[src/rtl/fp_square_seq_pkg.sv]
// Shared definitions for the sequential float squarer and its rounding stage.
//   RND_*      rounding-mode codes carried in the top bits of each operand share
//   STAT_*     bit positions inside the optional 8-bit status vector
//   state_t    FSM encoding (S_IDLE / S_MUL / S_RND)
//   exp_bias() IEEE exponent bias for a given exponent width
package fp_square_seq_pkg;

    localparam logic [2:0] RND_RNE  = 3'd0;
    localparam logic [2:0] RND_RTZ  = 3'd1;
    localparam logic [2:0] RND_UP   = 3'd2;
    localparam logic [2:0] RND_DN   = 3'd3;
    localparam logic [2:0] RND_NUP  = 3'd4;
    localparam logic [2:0] RND_AWAY = 3'd5;

    localparam int STAT_ZERO    = 0;
    localparam int STAT_INF     = 1;
    localparam int STAT_INVALID = 2;
    localparam int STAT_TINY    = 3;
    localparam int STAT_HUGE    = 4;
    localparam int STAT_INEXACT = 5;

    typedef enum logic [1:0] {
        S_IDLE = 2'd0,
        S_MUL  = 2'd1,
        S_RND  = 2'd2
    } state_t;

    function automatic int exp_bias(input int exp_width);
        return (1 << (exp_width - 1)) - 1;
    endfunction

endpackage

[src/rtl/fp_round_norm.sv]
// Combinational normalise / round / clamp stage for a positive float result.
// Optional feature macro: FP_SQUARE_STATUS_EN (adds the status output).
// Ports:
//   prod     in   raw significand product, value in [1,4) with 2*SIG_W fraction bits
//   e2       in   biased exponent of the product before normalisation (signed)
//   rnd      in   rounding mode (RND_* codes; 6/7 act as RNE)
//   is_zero  in   operand was zero/denormal: force +0
//   is_inf   in   operand exponent was all ones: force +inf
//   result   out  packed IEEE result, sign always 0
//   status   out  (FP_SQUARE_STATUS_EN only) zero/inf/tiny/huge/inexact flags
module fp_round_norm
    import fp_square_seq_pkg::*;
#(
    parameter int SIG_W = 23,
    parameter int EXP_W = 8
) (
    input  logic [2*SIG_W+1:0]     prod,
    input  logic signed [EXP_W+1:0] e2,
    input  logic [2:0]             rnd,
    input  logic                   is_zero,
    input  logic                   is_inf,
    output logic [SIG_W+EXP_W:0]   result
`ifdef FP_SQUARE_STATUS_EN
    ,
    output logic [7:0]             status
`endif
);

    localparam int P = 2*SIG_W + 2;
    localparam logic signed [EXP_W+2:0] EXP_MAX = (EXP_W+3)'((1 << EXP_W) - 1);
    localparam logic [SIG_W+EXP_W:0] POS_INF = {1'b0, {EXP_W{1'b1}}, {SIG_W{1'b0}}};
    localparam logic [SIG_W+EXP_W:0] MAX_FIN = {1'b0, {(EXP_W-1){1'b1}}, 1'b0, {SIG_W{1'b1}}};

    logic                    hi;
    logic [SIG_W-1:0]        frac;
    logic                    guard;
    logic                    sticky;
    logic                    inc;
    logic [SIG_W+1:0]        mant;
    logic signed [EXP_W+2:0] exp_n;
    logic signed [EXP_W+2:0] exp_r;
    logic [SIG_W-1:0]        frac_r;
    logic                    ovf;
    logic                    unf;

    always_comb begin
        // A product >= 2 has its leading one one place higher: take the fraction
        // one bit further up and bump the exponent.
        hi = prod[P-1];
        if (hi) begin
            frac   = prod[P-2 -: SIG_W];
            guard  = prod[P-2-SIG_W];
            sticky = |prod[P-3-SIG_W:0];
        end else begin
            frac   = prod[P-3 -: SIG_W];
            guard  = prod[P-3-SIG_W];
            sticky = |prod[P-4-SIG_W:0];
        end

        // The result is always positive, so "toward -inf" truncates and
        // "toward +inf" rounds away from zero.
        case (rnd)
            RND_RTZ, RND_DN:  inc = 1'b0;
            RND_UP, RND_AWAY: inc = guard | sticky;
            RND_NUP:          inc = guard;
            default:          inc = guard & (sticky | frac[0]);
        endcase

        exp_n = $signed({e2[EXP_W+1], e2}) + $signed({{(EXP_W+2){1'b0}}, hi});
        mant  = {2'b01, frac} + {{(SIG_W+1){1'b0}}, inc};

        // Rounding carry out of 1.111..1 yields 10.000..0: renormalise.
        if (mant[SIG_W+1]) begin
            exp_r  = exp_n + (EXP_W+3)'(1);
            frac_r = mant[SIG_W:1];
        end else begin
            exp_r  = exp_n;
            frac_r = mant[SIG_W-1:0];
        end

        ovf = (exp_r >= EXP_MAX);
        unf = exp_r[EXP_W+2] | (exp_r == '0);

        if (is_zero) begin
            result = '0;
        end else if (is_inf) begin
            result = POS_INF;
        end else if (ovf) begin
            result = (rnd == RND_RTZ || rnd == RND_DN) ? MAX_FIN : POS_INF;
        end else if (unf) begin
            result = '0;
        end else begin
            result = {1'b0, exp_r[EXP_W-1:0], frac_r};
        end
    end

`ifdef FP_SQUARE_STATUS_EN
    always_comb begin
        status               = '0;
        status[STAT_ZERO]    = (result == '0);
        status[STAT_INF]     = (result == POS_INF);
        status[STAT_INVALID] = 1'b0;
        if (!is_zero && !is_inf) begin
            status[STAT_HUGE]    = ovf;
            status[STAT_TINY]    = unf & ~ovf;
            status[STAT_INEXACT] = guard | sticky | ovf | unf;
        end
    end
`endif

endmodule

[src/rtl/fp_square_seq.sv]
// Sequential IEEE-754 squarer z = a*a with XOR-shared operand.
// The operand and rounding mode are recovered as g_input ^ e_input, layout {rnd[2:0], a}.
// A shift-add multiplier consumes one multiplier bit per cycle, so latency is fixed.
// Optional feature macro: FP_SQUARE_STATUS_EN (adds the registered status output).
// Ports:
//   clk      in   clock, rising edge
//   rst      in   asynchronous reset, active low
//   start    in   request; sampled only while idle
//   g_input  in   garbler share {rnd, a}
//   e_input  in   evaluator share {rnd, a}
//   busy     out  high from the cycle after start is accepted until done
//   done     out  one-cycle pulse, o valid
//   state    out  current FSM state (debug visibility)
//   o        out  squared result, held until the next done
//   status   out  (FP_SQUARE_STATUS_EN only) result flags, updated with o
//
// Handshake: start is a request without backpressure. It is accepted only on a
// cycle where state is S_IDLE (including the done cycle); any start seen while
// busy is dropped, never queued. Each accepted start produces exactly one done.
module fp_square_seq
    import fp_square_seq_pkg::*;
#(
    parameter int inst_sig_width       = 23,
    parameter int inst_exp_width       = 8,
    parameter int inst_ieee_compliance = 0
) (
    input  logic                                      clk,
    input  logic                                      rst,
    input  logic                                      start,
    input  logic [inst_sig_width+inst_exp_width+3:0]  g_input,
    input  logic [inst_sig_width+inst_exp_width+3:0]  e_input,
    output logic                                      busy,
    output logic                                      done,
    output state_t                                    state,
    output logic [inst_sig_width+inst_exp_width:0]    o
`ifdef FP_SQUARE_STATUS_EN
    ,
    output logic [7:0]                                status
`endif
);

    localparam int S  = inst_sig_width;
    localparam int E  = inst_exp_width;
    localparam int W  = S + E + 1;
    localparam int P  = 2*(S + 1);
    localparam int CW = $clog2(S + 1);
    localparam logic [E+1:0]  BIAS    = (E+2)'(exp_bias(E));
    localparam logic [CW-1:0] CNT_TOP = CW'(S);

    logic [W+2:0]        shares;
    logic [E-1:0]        exp_f;
    logic [S-1:0]        frac_f;
    logic [2:0]          rnd_in;
    logic signed [E+1:0] e2_in;
    logic                unused_bits;

    logic [2:0]          rnd_q;
    logic [S:0]          sig_q;
    logic [S:0]          mplier;
    logic [P-1:0]        prod;
    logic [CW-1:0]       cnt;
    logic signed [E+1:0] e2_q;
    logic                zero_q;
    logic                inf_q;
    logic [S+1:0]        sum;
    logic [W-1:0]        round_result;
`ifdef FP_SQUARE_STATUS_EN
    logic [7:0]          round_status;
`endif

    assign shares = g_input ^ e_input;
    assign exp_f  = shares[W-2:S];
    assign frac_f = shares[S-1:0];
    assign rnd_in = shares[W+2:W];
    // The square of a biased exponent x is 2x - bias once re-biased.
    assign e2_in  = $signed({1'b0, exp_f, 1'b0} - BIAS);
    // The operand sign never affects a square, and only flush-to-zero mode exists.
    assign unused_bits = shares[W-1] ^ (inst_ieee_compliance != 0);

    // One LSB-first shift-add step: add the multiplicand into the upper half,
    // then shift the whole accumulator right by one.
    assign sum = {1'b0, prod[P-1:S+1]} + (mplier[0] ? {1'b0, sig_q} : '0);

    fp_round_norm #(
        .SIG_W (S),
        .EXP_W (E)
    ) u_round (
        .prod    (prod),
        .e2      (e2_q),
        .rnd     (rnd_q),
        .is_zero (zero_q),
        .is_inf  (inf_q),
        .result  (round_result)
`ifdef FP_SQUARE_STATUS_EN
        ,
        .status  (round_status)
`endif
    );

    always_ff @(posedge clk or negedge rst) begin
        if (!rst) begin
            state  <= S_IDLE;
            busy   <= 1'b0;
            done   <= 1'b0;
            o      <= '0;
            rnd_q  <= '0;
            sig_q  <= '0;
            mplier <= '0;
            prod   <= '0;
            cnt    <= '0;
            e2_q   <= '0;
            zero_q <= 1'b0;
            inf_q  <= 1'b0;
`ifdef FP_SQUARE_STATUS_EN
            status <= '0;
`endif
        end else begin
            done <= 1'b0;
            case (state)
                S_IDLE: begin
                    if (start) begin
                        state  <= S_MUL;
                        busy   <= 1'b1;
                        rnd_q  <= rnd_in;
                        sig_q  <= {1'b1, frac_f};
                        mplier <= {1'b1, frac_f};
                        prod   <= '0;
                        cnt    <= CNT_TOP;
                        e2_q   <= e2_in;
                        zero_q <= (exp_f == '0);
                        inf_q  <= (exp_f == '1);
                    end
                end
                S_MUL: begin
                    prod   <= {sum, prod[S:1]};
                    mplier <= mplier >> 1;
                    cnt    <= cnt - 1'b1;
                    if (cnt == '0) begin
                        state <= S_RND;
                    end
                end
                S_RND: begin
                    o     <= round_result;
`ifdef FP_SQUARE_STATUS_EN
                    status <= round_status;
`endif
                    done  <= 1'b1;
                    busy  <= 1'b0;
                    state <= S_IDLE;
                end
                default: state <= S_IDLE;
            endcase
        end
    end

endmodule

[config.mk]
export PLATFORM = ihp-sg13g2
export DESIGN_NAME = fp_square_seq
export DESIGN_NICKNAME = d
export VERILOG_FILES = /design/src/rtl/fp_square_seq_pkg.sv /design/src/rtl/fp_round_norm.sv /design/src/rtl/fp_square_seq.sv
export SDC_FILE = /design/constraint.sdc
export NUM_CORES = 1
export LEC_CHECK = 0
export BUFFER_PORTS_ARGS = -buffer_cell sg13g2_buf_4
export CORE_ASPECT_RATIO = 0.8
export CORE_MARGIN = 35
export CORE_UTILIZATION = 35
export CTS_BUF_LIST = sg13g2_buf_2 sg13g2_buf_4 sg13g2_buf_8
export DETAILED_ROUTE_END_ITERATION = 7
export PLACE_DENSITY = 0.63
export SYNTH_ARGS = -nofsm -noshare
export SYNTH_HDL_FRONTEND = slang
export SYNTH_SLANG_ARGS = --single-unit
export TNS_END_PERCENT = 5
[constraint.sdc]
create_clock -name clk -period 2.4 [get_ports clk]
set_input_delay 0.12 -clock clk [delete_from_list [all_inputs] [get_ports clk]]
set_output_delay 0.12 -clock clk [all_outputs]
set_load 0.05 [all_outputs]
# Word-level counts from Yosys, hierarchy flattened
# Cells that the tools add are included.
dict set report totals {
  ff_bits 152
  in_bits 73
  output_inout_bits 36
  elab_cells 73
}
dict set report op_classes {
  add_sub_neg 6
  n_lt_le_gt_ge 1
  n_eq_ne 10
  muxes 24
  bitwise_logic 5
  n_reduce_logical 15
}
# op count
set ops {}
lappend ops {{$mux W32} 3}
lappend ops {{$pmux W48 S2} 1}
lappend ops {{$mux W24} 3}
lappend ops {{$mux W48} 1}
lappend ops {{$pmux W24 S2} 1}
lappend ops {{$mux W23} 2}
lappend ops {{$xor A35 B35 Y35} 1}
lappend ops {{$mux W31} 1}
lappend ops {{$add A24 B1 Y25} 1}
lappend ops {{$add A24 B24 Y25} 1}
lappend ops {{$reduce_or A23 Y1} 1}
lappend ops {{$reduce_or A22 Y1} 1}
lappend ops {{$add A10 B2 Y11} 1}
lappend ops {{$add A11 B2 Y11 const B} 1}
lappend ops {{$ge A11 B9 Y1 const B} 1}
lappend ops {{$logic_not A11 Y1} 1}
lappend ops {{$mux W11} 1}
lappend ops {{$pmux W5 S2} 1}
lappend ops {{$sub A9 B7 Y10 const B} 1}
lappend ops {{$eq A8 B8 Y1 const B} 1}
lappend ops {{$logic_not A8 Y1} 1}
lappend ops {{$reduce_and A2 Y1} 4}
lappend ops {{$eq A3 B2 Y1 const B} 2}
lappend ops {{$eq A3 B3 Y1 const B} 2}
lappend ops {{other kinds (18)} 27}

# Depth between registers and ports, before layout
# Gate-level depths: netlist of run 1.
dict set report depth {
  word_depth 13
  mapped_depth 20
  depth_no_buf 14
}

# By module
# A second synthesis of run 1 with hierarchy kept.
dict set report hier_totals {
  cells_unflattened 1180
  hier_area_um2 18145.5
}
# mod n_inst cells_per_inst area_each_um2 seq_area_each_um2
set by_module_without_submodules {}
lappend by_module_without_submodules {fp_square_seq 1 866 14829.1 7397.3}
lappend by_module_without_submodules {fp_round_norm 1 314 3316.5 0.0}

# Worst setup path after synthesis of run 1
# Ideal clock, no wire load.
dict set report synth_timing {
  kind {register to register}
  start {register prod[25]}
  end {register prod[45]}
  setup_time_ns 0.126
  t_arrival_ns 2.194
  t_required_ns 2.274
  setup_slack_ns 0.080
  stages_incl_launch_ff 18
  n_path_buf 3
  synth_period_minus_slack_ns 2.320
  cell_sequence {dfrbpq_1 buf_8 a22oi_1 or3_1 buf_8 a221oi_1 or3_1 o21ai_1 nand4_1 buf_4 a221oi_1 a21o_2 nand3_1 o21ai_1 a21oi_1 o21ai_1 xnor2_1 o21ai_1}
}
dict set report synth_via {
  elab_chain_len 2
}
# element line_no
set synth_lines {}
lappend synth_lines {{start, declared} fp_square_seq.sv:60} ;# logic [P-1:0] prod;
lappend synth_lines {{start signal, assigned} fp_square_seq.sv:135} ;# prod <= {sum, prod[S:1]};
lappend synth_lines {{$add A24 B24 Y25} fp_square_seq.sv:82} ;# assign sum = {1'b0, prod[P-1:S+1]} + (mplier[0] ? {1'b0, sig_q} : '0);
lappend synth_lines {{$pmux W48 S2} fp_square_seq.sv:119} ;# case (state)
# Every way passes these cells.
# A chain may end at the register's enable or synchronous reset.

# Worst setup path in the final report of run 1
dict set report layout_timing {
  start {register prod[25]}
  end {register prod[41]}
}
# Same word-level chain as after synthesis.

==> results of run 1 <==
[worst max-delay path: stages, from the launching register on]
cell and delay [ps]:
dfrbpq_2 190, a22oi_1 130, or3_1 160, nand2_1 90, a221oi_1 180, o21ai_1 130, a221oi_1 170, buf_2 120
o21ai_1 90, a221oi_1 150, buf_2 120, nor3_1 60, a221oi_1 250, a21oi_1 110, a22oi_1 130, xnor2_1 100
o21ai_1 90
[metrics by stage]
step / util / hold slack (ps) / total power [W] / TNS [ps]
after floorplan: - / 217 / 0.00931 / 0
after global placement: 0.402 / 268 / 0.0109 / 0
after detailed placement: 0.402 / 267 / 0.0110 / -235
after CTS: 0.427 / 36.1 / 0.0134 / 0
after global routing: 0.432 / 21.3 / 0.0145 / -3210
final: 0.432 / 58.7 / 0.0136 / 0
[power breakdown]
part	internal, W	switching [W]
combinational	0.00248	0.00325
clock	0.00151	0.000826
sequential	0.00486	0.000635
total	0.00885	0.00471
[routing by layer]
layer,wire length [um],global-route usage,share of wire,up-vias
Metal5,0,0,0,-
Metal3,18200,0.100,0.45,175
Metal4,816,0,0.020,0
Metal1,-,-,-,4858
Metal2,21500,0.150,0.53,4189
[cells by family after synthesis]
family,share of synthesized area
flip-flops,0.422
other,0.000416
XOR/XNOR,0.0800
multiplexers,0.0135
AO/OA/AOI/OAI,0.219
AND/OR/NAND/NOR,0.179
buffers and inverters,0.0858
[state kept, by name, summed over array words and instances, names as in the netlist]
name and count:
o 31, state 2, rnd_q 3, done 1, zero_q 1, mplier 24, prod 48, busy 1
inf_q 1, cnt 5, sig_q 23, e2_q 10
[layout by cell type (no fill, tap or decap), types with 13 or more instances in the layout]
master and count:
nor3_1 25, nand2_1 127, xor2_1 28, a22oi_1 103, nand3_1 16, and2_1 31
xnor2_1 68, a21oi_1 78, buf_2 20, a221oi_1 34, buf_4 109, o21ai_1 137
inv_1 107, or2_1 15, nor2_1 60, mux2_1 13, buf_1 205, dfrbpq_1 143
a21o_1 17, buf_8 53
[what timing repair did]
action                                  in CTS  in global routing
resized for setup                            5                 32
hold buffers                                 0                  0
gates cloned                                 0                  0
setup buffers                                0                 16
endpoints found under the setup margin      18                 33
pin swaps                                    1                 39
[cells in the mapped netlist (all sizes together), types with 11 or more instances]
master and n:
dfrbpq 150, xnor2 68, nor4 12, nand2b 11, and2 31, nor3 29
or3 12, nor2 63, a21oi 81, a21o 18, buf 121, nand3 16
mux2 13, xor2 28, a22oi 103, inv 98, o21ai 137, nand2 128
nor2b 13, or2 15, a221oi 34
[area by class of cell]
| type | instances | area share |
|---|---|---|
| sequential | 150 | 0.348 |
| clock inverter | 10 | 0.00257 |
| tie | 1 | 0.000343 |
| multi-input combinational | 843 | 0.412 |
| clock buffer | 49 | 0.0546 |
| timing repair buffer | 338 | 0.158 |
| inverter | 98 | 0.0253 |
[worst paths after layout]
| path | cells past startpoint | to |
|---|---|---|
| max in group asynchronous | 4 | prod[32]$_DFFE_PN0P_ |
| max | 16 | prod[41]$_DFFE_PN0P_ |
| min | 3 | rnd_q[1]$_DFFE_PN0P_ |
| min in group asynchronous | 2 | e2_q[6]$_DFFE_PN0P_ |
| max reg2reg | 16 | prod[41]$_DFFE_PN0P_ |
| min reg2reg | 1 | state[1]$_DFFE_PN0P_ |
==> results_dict.tcl, run 1 <==
set metrics [dict create \
    dp_cells 1414 \
    synth-main-ff-cell "dfrbpq_1" \
    cts.sinks 150 \
    synth_warnings 1 \
    ant_nets 0 \
    cp-startpoint "prod[25]$_DFFE_PN0P_" \
    cts_tree "built" \
    placed_area_um2 19700 \
    areaGrowthSynthToFinish_pct 21.5 \
    wl_per_cell_um 27.2 \
    setup_viol 0 \
    vdd_drop_max_mv 13.7 \
    cts_buffer_depth 3 \
    timing.max_cap.violations 0 \
    die_w_um 320 \
    synth.distinct_cells 34 \
    pre_cts_ws_ps -49.6 \
    final_nets 1554 \
    synth_top_area_frac 0.422 \
    yosysTopAreaCell "dfrbpq_1" \
    worst-setup-path-type "flip-flop to flip-flop" \
    fin_area_um2 21200 \
    hold_path.startpoint "e_input[33]" \
    fmaxAchievable_mhz 419 \
    powerDensity_nw_per_um2 640 \
    tightestPinTransition_ps 462 \
    numCtsBuffers 49 \
    synth_area_leaders "dfrbpq_1 (42%), o21ai_1 (7.1%), a22oi_1 (6.4%), xnor2_1 (5.7%), nand2_1 (5.3%)" \
    p_leak_nw 1850 \
    rsz0062_at_grt "true" \
    avgSynthCellArea_um2 14.4 \
    drt-total-wl_um 40500 \
    grt_pass1_wl_um 63000 \
    dr.pass1.iters 5 \
    final_hold_viol_count 0 \
    io_buffers 105 \
    instances_no_fill 1489 \
    syn-cell-area_um2 17400 \
    die_h_um 270 \
    antenna_cells 0 \
    fillCellCount 3042 \
    drv_fanout 1 \
    grt_max_degree 17 \
    clk_pin_slew_ps 30 \
    drcViolationCount 0 \
    syn_nets 1286 \
    fin_crit_ps 2380 \
    antenna_found_initial 0 \
    dieArea_um2 86100 \
    gp_congestion 0.510 \
    dp_hpwl_um 32100 \
    track_usage 0.0612 \
    hold_path.class "input port to flip-flop" \
    num_tap_cells 0 \
    final-seq-area_um2 7360 \
    timing.rr.start "prod[25]$_DFFE_PN0P_" \
    fp-row-count 52 \
    ys_seq_elements 150 \
    coreArea_um2 49000 \
    start_util 0.356 \
    drive_gt1_frac 0.142 \
    ioPinCount 109 \
    period_share 0.993 \
    fin_skew_ps 10.8 \
    worst_slack_ps 15.8 \
    cts-root-buf "buf_8" \
    vias_per_cell 6.19 \
    grt_overflow_total 0 \
    grt_pass1_vias 9377 \
    r2r_slack_ps 20 \
    end_kind "flip-flop" \
    clock_latency_ps 310 \
    arrival_ps 2560 \
    required_ps 2570 \
    status "complete, but fails checks" \
    cts_max_level 5 \
    drv_slew 0 \
    failed_checks "fanout limit" \
    drt_iter0_markers 468 \
    multi_input_area_um2 8710 \
    vias 9222 \
    synth.yosys.seq_area_share 0.422 \
    slew-limit-headroom 0.816 \
    synth_cells 1213 \
    critPathMaxFanout 4 \
    cp-start-kind "flip-flop" \
]
No activity file was read; power rests on OpenSTA's default activity.
==> run 2, diff against run 1 <==
- CELL_PAD_IN_SITES_DETAIL_PLACEMENT: unset -> 0
- CELL_PAD_IN_SITES_GLOBAL_PLACEMENT: unset -> 1
- PLACE_DENSITY: 0.63 -> 0.75
==> run 2 against run 1 <==
The flow finishes with violations (fanout limit, setup timing). Largest cell class unchanged. Critical path depth is the same. Combinational power is essentially flat. Total power shrank 0.50%. Largest power group unchanged. Fmax shrank 1.8%. Setup slack lost 45 ps. Non-clock buffer count shrank 7. Final area shrank 0.25%. Critical path type unchanged.
==> results_dict.tcl, run 2 (same netlist as run 1, synthesis figures left out) <==
set metrics [dict create \
    cts_hold_buf 0 \
    dieArea_um2 86100 \
    p_leak_nw 1850 \
    final_hold_viol_count 0 \
    areaGrowthSynthToFinish_pct 21.2 \
    rsz0062_at_grt "true" \
    final_common_cell "buf_1" \
    fp-row-count 52 \
    cts_tree "built" \
    dp_cells 1415 \
    clock_latency_ps 310 \
    vias_per_cell 6.17 \
    instances_no_fill 1482 \
    die_w_um 320 \
    hold_path.class "input port to flip-flop" \
    clk_pin_slew_ps 30 \
    timing.max_cap.violations 0 \
    worst_slack_ps -28.8 \
    regMostFlops "prod" \
    status "complete, but fails checks" \
    fin_skew_ps 9.80 \
    drt-total-wl_um 39900 \
    start_util 0.356 \
    setup_viol 1 \
    failed_checks "fanout limit, setup timing" \
    drt_iter0_markers 381 \
    vias 9147 \
    arrival_ps 2600 \
    fin_crit_ps 2430 \
    end_kind "flip-flop" \
    fmaxAchievable_mhz 412 \
    tightestPinTransition_ps 551 \
    ant_nets 0 \
    drive_gt1_frac 0.140 \
    grt_pass1_vias 9228 \
    numCtsBuffers 49 \
    gp_congestion 0.491 \
    track_usage 0.0592 \
    fillCellCount 3054 \
    grt_pass1_wl_um 61200 \
    cts-root-buf "buf_8" \
    cp-start-kind "flip-flop" \
    grt_overflow_total 0 \
    setup_tns_ps -28.8 \
    worst-setup-path-type "flip-flop to flip-flop" \
    cts.sinks 150 \
    io_buffers 105 \
    drv_slew 0 \
    num_tap_cells 0 \
    cts_buffer_depth 3 \
    period_share 1.01 \
    powerDensity_nw_per_um2 639 \
    dp_hpwl_um 31600 \
    wl_per_cell_um 26.9 \
    largestRegisters "prod (48), o (31), mplier (24)" \
    largest_register_ff_count 48 \
    r2r_slack_ps -30 \
    critPathMaxFanout 5 \
    required_ps 2570 \
    antenna_cells 0 \
    coreArea_um2 49000 \
    final_cell_mix "buf_1 (207), dfrbpq_1 (141), o21ai_1 (137)" \
    dr.pass1.iters 5 \
    vdd_drop_max_mv 14.8 \
    drcViolationCount 0 \
    drv_fanout 1 \
    slew-limit-headroom 0.780 \
    antenna_found_initial 0 \
    cts_max_level 5 \
    holdWs_ps 31.8 \
    ioPinCount 109 \
    grt_max_degree 17 \
    die_h_um 270 \
    final_nets 1547 \
]
run 2: routing by layer:
layer / track usage / share of wire / routed length, um / up-vias
Metal2: 0.143 / 0.53 / 21300 / 4146
Metal4: 0.00117 / 0.028 / 1110 / 2
Metal1: - / - / - / 4822
Metal5: 0 / 0.00010 / 4 / -
Metal3: 0.0969 / 0.44 / 17400 / 177
run 2: final cells by class:
cell class	count	area, um^2	area share
clock buffers	49	1160	0.0547
clock inverters	10	54.4	0.00258
inverters	98	535	0.0253
multi-input cells	843	8710	0.413
flip-flops and latches	150	7360	0.349
tie cells	1	7.26	0.000344
repair buffers	331	3290	0.156
run 2: where the power goes:
| group | internal [W] | switching [W] |
|---|---|---|
| logic | 0.00247 | 0.00322 |
| registers | 0.00487 | 0.000613 |
| clock network | 0.00150 | 0.000811 |
| total | 0.00884 | 0.00465 |
run 2: worst max-delay path, stage by stage (launching register included):
cell and delay, ps:
dfrbpq_1 210, o21ai_1 130, a21oi_1 100, and4_1 110
or3_1 170, o21ai_1 130, nand4_1 200, buf_2 140
buf_1 80, a22oi_1 80, a21o_2 130, a22oi_1 140
or4_1 240, a22oi_1 120, or4_1 140, nand3b_1 80
nand4_1 100
run 2: per-stage QoR:
| step | setup WS (ps) | power [W] | instance area, um^2 | utilization |
|---|---|---|---|---|
| after detailed placement | -47.9 | 0.0110 | 19700 | 0.402 |
| after global routing | -225 | 0.0144 | 21100 | 0.431 |
| final | -28.8 | 0.0135 | 21100 | 0.431 |
| after global placement | 0.0524 | 0.0109 | 19700 | 0.402 |
| after floorplan | 79.7 | 0.00931 | 17400 | - |
| after CTS | 3.73 | 0.0134 | 20900 | 0.427 |
run 2: path summary, 6_finish.rpt:
kind                       cells after the start                 start              endpoint
min reg2reg                                    1    cnt[4]$_DFFE_PN0P_  state[1]$_DFFE_PN0P_
max                                           16  prod[30]$_DFFE_PN0P_  prod[46]$_DFFE_PN0P_
min                                            3           e_input[34]  rnd_q[2]$_DFFE_PN0P_
max in group asynchronous                      4                   rst     o[28]$_DFFE_PN0P_
max reg2reg                                   16  prod[30]$_DFFE_PN0P_  prod[46]$_DFFE_PN0P_
min in group asynchronous                      2                   rst   e2_q[5]$_DFFE_PN0P_
run 2: repair_timing:
action,4_1_cts,5_1_grt
pin swaps,12,32
resized for setup,7,30
setup buffers,1,7
hold endpoints to repair,0,0
endpoints found under the setup margin,20,33
==> run 3, diff against run 2 <==
--- a/constraint.sdc
+++ b/constraint.sdc
@@ -3,2 +3,2 @@
 set_output_delay 0.12 -clock clk [all_outputs]
-set_load 0.05 [all_outputs]
+set_load 0.1 [all_outputs]
==> run 3 against run 2 <==
The run still ends with fanout limit, setup timing unresolved. First-iteration DRC count grew 13%. Final cell count grew 0.27%. Hold slack gained 2.0 ps. Sequential share of layout area shrank 0.080 points. Die area is the same. Global-route usage grew 0.11 points. Combinational power grew 4.4%. Largest power group unchanged.
==> results_dict.tcl, run 3 (same netlist as run 1, synthesis figures left out) <==
set metrics [dict create \
    status "complete, but fails checks" \
    failed_checks "fanout limit, setup timing" \
    slew-limit-headroom 0.788 \
    coreArea_um2 49000 \
    rsz0062_at_grt "true" \
    metal2_length_um 22000 \
    arrival_ps 2700 \
    drive_gt1_frac 0.143 \
    worst_slack_ps -122 \
    p_leak_nw 1850 \
    drt-total-wl_um 39900 \
    track_usage 0.0604 \
    final_hold_viol_count 0 \
    cts_tree "built" \
    grt_max_degree 17 \
    largestRegisters "prod (48), o (31), mplier (24)" \
    antenna_found_initial 0 \
    die_h_um 270 \
    start_util 0.356 \
    drv_fanout 1 \
    wl_per_cell_um 26.8 \
    cp-start-kind "flip-flop" \
    period_share 1.05 \
    end_kind "flip-flop" \
    path_common_cell "a22oi_1" \
    wl_metal4_um 578 \
    timing.rr.start "sig_q[1]$_DFFE_PN0P_" \
    metal3WireLength_um 17300 \
    critPathMaxFanout 4 \
    setup_tns_ps -421 \
    timing.max_cap.violations 0 \
    drt_iter0_markers 429 \
    num_tap_cells 0 \
    worst-setup-path-type "flip-flop to flip-flop" \
    fin_skew_ps 9.49 \
    drcViolationCount 0 \
    final_cell_mix "buf_1 (207), dfrbpq_1 (143), o21ai_1 (137)" \
    tightestPinTransition_ps 531 \
    final_nets 1551 \
    critical_path.endpoint "prod[46]$_DFFE_PN0P_" \
    cts-root-buf "buf_8" \
    drv_slew 0 \
    required_ps 2580 \
    dp_hpwl_um 31600 \
    antenna_cells 0 \
    grt_overflow_total 0 \
    worstReg2RegEnd "prod[46]$_DFFE_PN0P_" \
    powerDensity_nw_per_um2 650 \
    grt_pass1_wl_um 62500 \
    regMostFlops "prod" \
    critPathSlowestCell "or4_1" \
    crit_chain "a22oi_1 > or3_1 > buf_1 > buf_1 > a221oi_1 > or2_1 > a22oi_1 > nand4_1 > buf_2 > buf_1 > a22oi_1 > a21o_2 > a22oi_1 > or4_1 > a22oi_1 > or4_1 > nand3b_1 > nand4_1" \
    vdd_drop_max_mv 28.5 \
    clk_pin_slew_ps 30 \
    slowest_delay_ps 220 \
    gp_congestion 0.487 \
    clock_latency_ps 310 \
    r2r_cells 18 \
    holdWs_ps 33.7 \
    io_buffers 105 \
    vias_per_cell 6.17 \
    cts_max_level 5 \
    cp-startpoint "sig_q[1]$_DFFE_PN0P_" \
    ioPinCount 109 \
    dr.pass1.iters 5 \
    cts_buffer_depth 3 \
    cts.sinks 150 \
    fin_crit_ps 2520 \
    die_w_um 320 \
    vias 9172 \
    largest_register_ff_count 48 \
    dieArea_um2 86100 \
    areaGrowthSynthToFinish_pct 21.4 \
    numCtsBuffers 49 \
    r2r_slack_ps -120 \
    fmaxAchievable_mhz 397 \
    fp-row-count 52 \
    grt_pass1_vias 9380 \
    p_total_w 0.0138 \
    hold_path.class "input port to flip-flop" \
    ant_nets 0 \
    setup_viol 5 \
    final_common_cell "buf_1" \
]
run 3: cell count changes in the layout (fill, tap and decap cells not counted), sizes merged:
cell	change
buf	+4
run 3: worst min path at each step:
stage	from	end	slack [ps]	cells past startpoint
floorplan	rst	busy$_DFFE_PN0P_	220	0
global placement	cnt[4]$_DFFE_PN0P_	state[1]$_DFFE_PN0P_	260	1
detailed placement	cnt[4]$_DFFE_PN0P_	state[1]$_DFFE_PN0P_	260	1
CTS	e_input[34]	rnd_q[2]$_DFFE_PN0P_	20	3
global route	e_input[34]	rnd_q[2]$_DFFE_PN0P_	20	3
finish	e_input[34]	rnd_q[2]$_DFFE_PN0P_	30	3
run 3: metrics by stage:
stage | worst slack (ps) | cells | cell area (um^2) | utilization
final | -122 | 1486 | 21200 | 0.432
after global placement | -0.718 | 1416 | 19700 | 0.402
after CTS | -25.9 | 1478 | 20900 | 0.427
after detailed placement | -87.9 | 1416 | 19700 | 0.402
after global routing | -281 | 1486 | 21200 | 0.432
after floorplan | 79.7 | 1213 | 17400 | -
run 3: cell type report:
| type | count | area (um^2) |
|---|---|---|
| clock buffers | 49 | 1160 |
| clock inverters | 10 | 54.4 |
| fillers | 3047 | 27800 |
| inverters | 98 | 537 |
| multi-input cells | 843 | 8720 |
| flip-flops and latches | 150 | 7360 |
| tie cells | 1 | 7.26 |
| repair buffers | 335 | 3320 |
run 3: layer usage:
metal	global-route usage	up-vias	share of wire
Metal5	0	-	0.000050
Metal4	0	2	0.014
Metal3	0.0976	115	0.43
Metal2	0.149	4207	0.55
Metal1	-	4848	-
run 3: power by group:
group | switching (W) | internal (W)
combinational | 0.00344 | 0.00250
clock | 0.000835 | 0.00151
sequential | 0.000604 | 0.00486
run 3: what timing repair did:
action / 4_1_cts / 5_1_grt
endpoints found under the setup margin: 20 / 36
gates resized for setup: 3 / 37
pin swaps: 11 / 39
setup buffers: 3 / 8
gates cloned: 0 / 0
hold buffers: 0 / 0
run 3: worst max-delay path, delay by kind of cell, from the launching register on:
family / cells / cell delay (ps)
AO/OA/AOI/OAI: 7 / 810
buffers and inverters: 4 / 350
flip-flops: 1 / 190
AND/OR/NAND/NOR: 7 / 1030
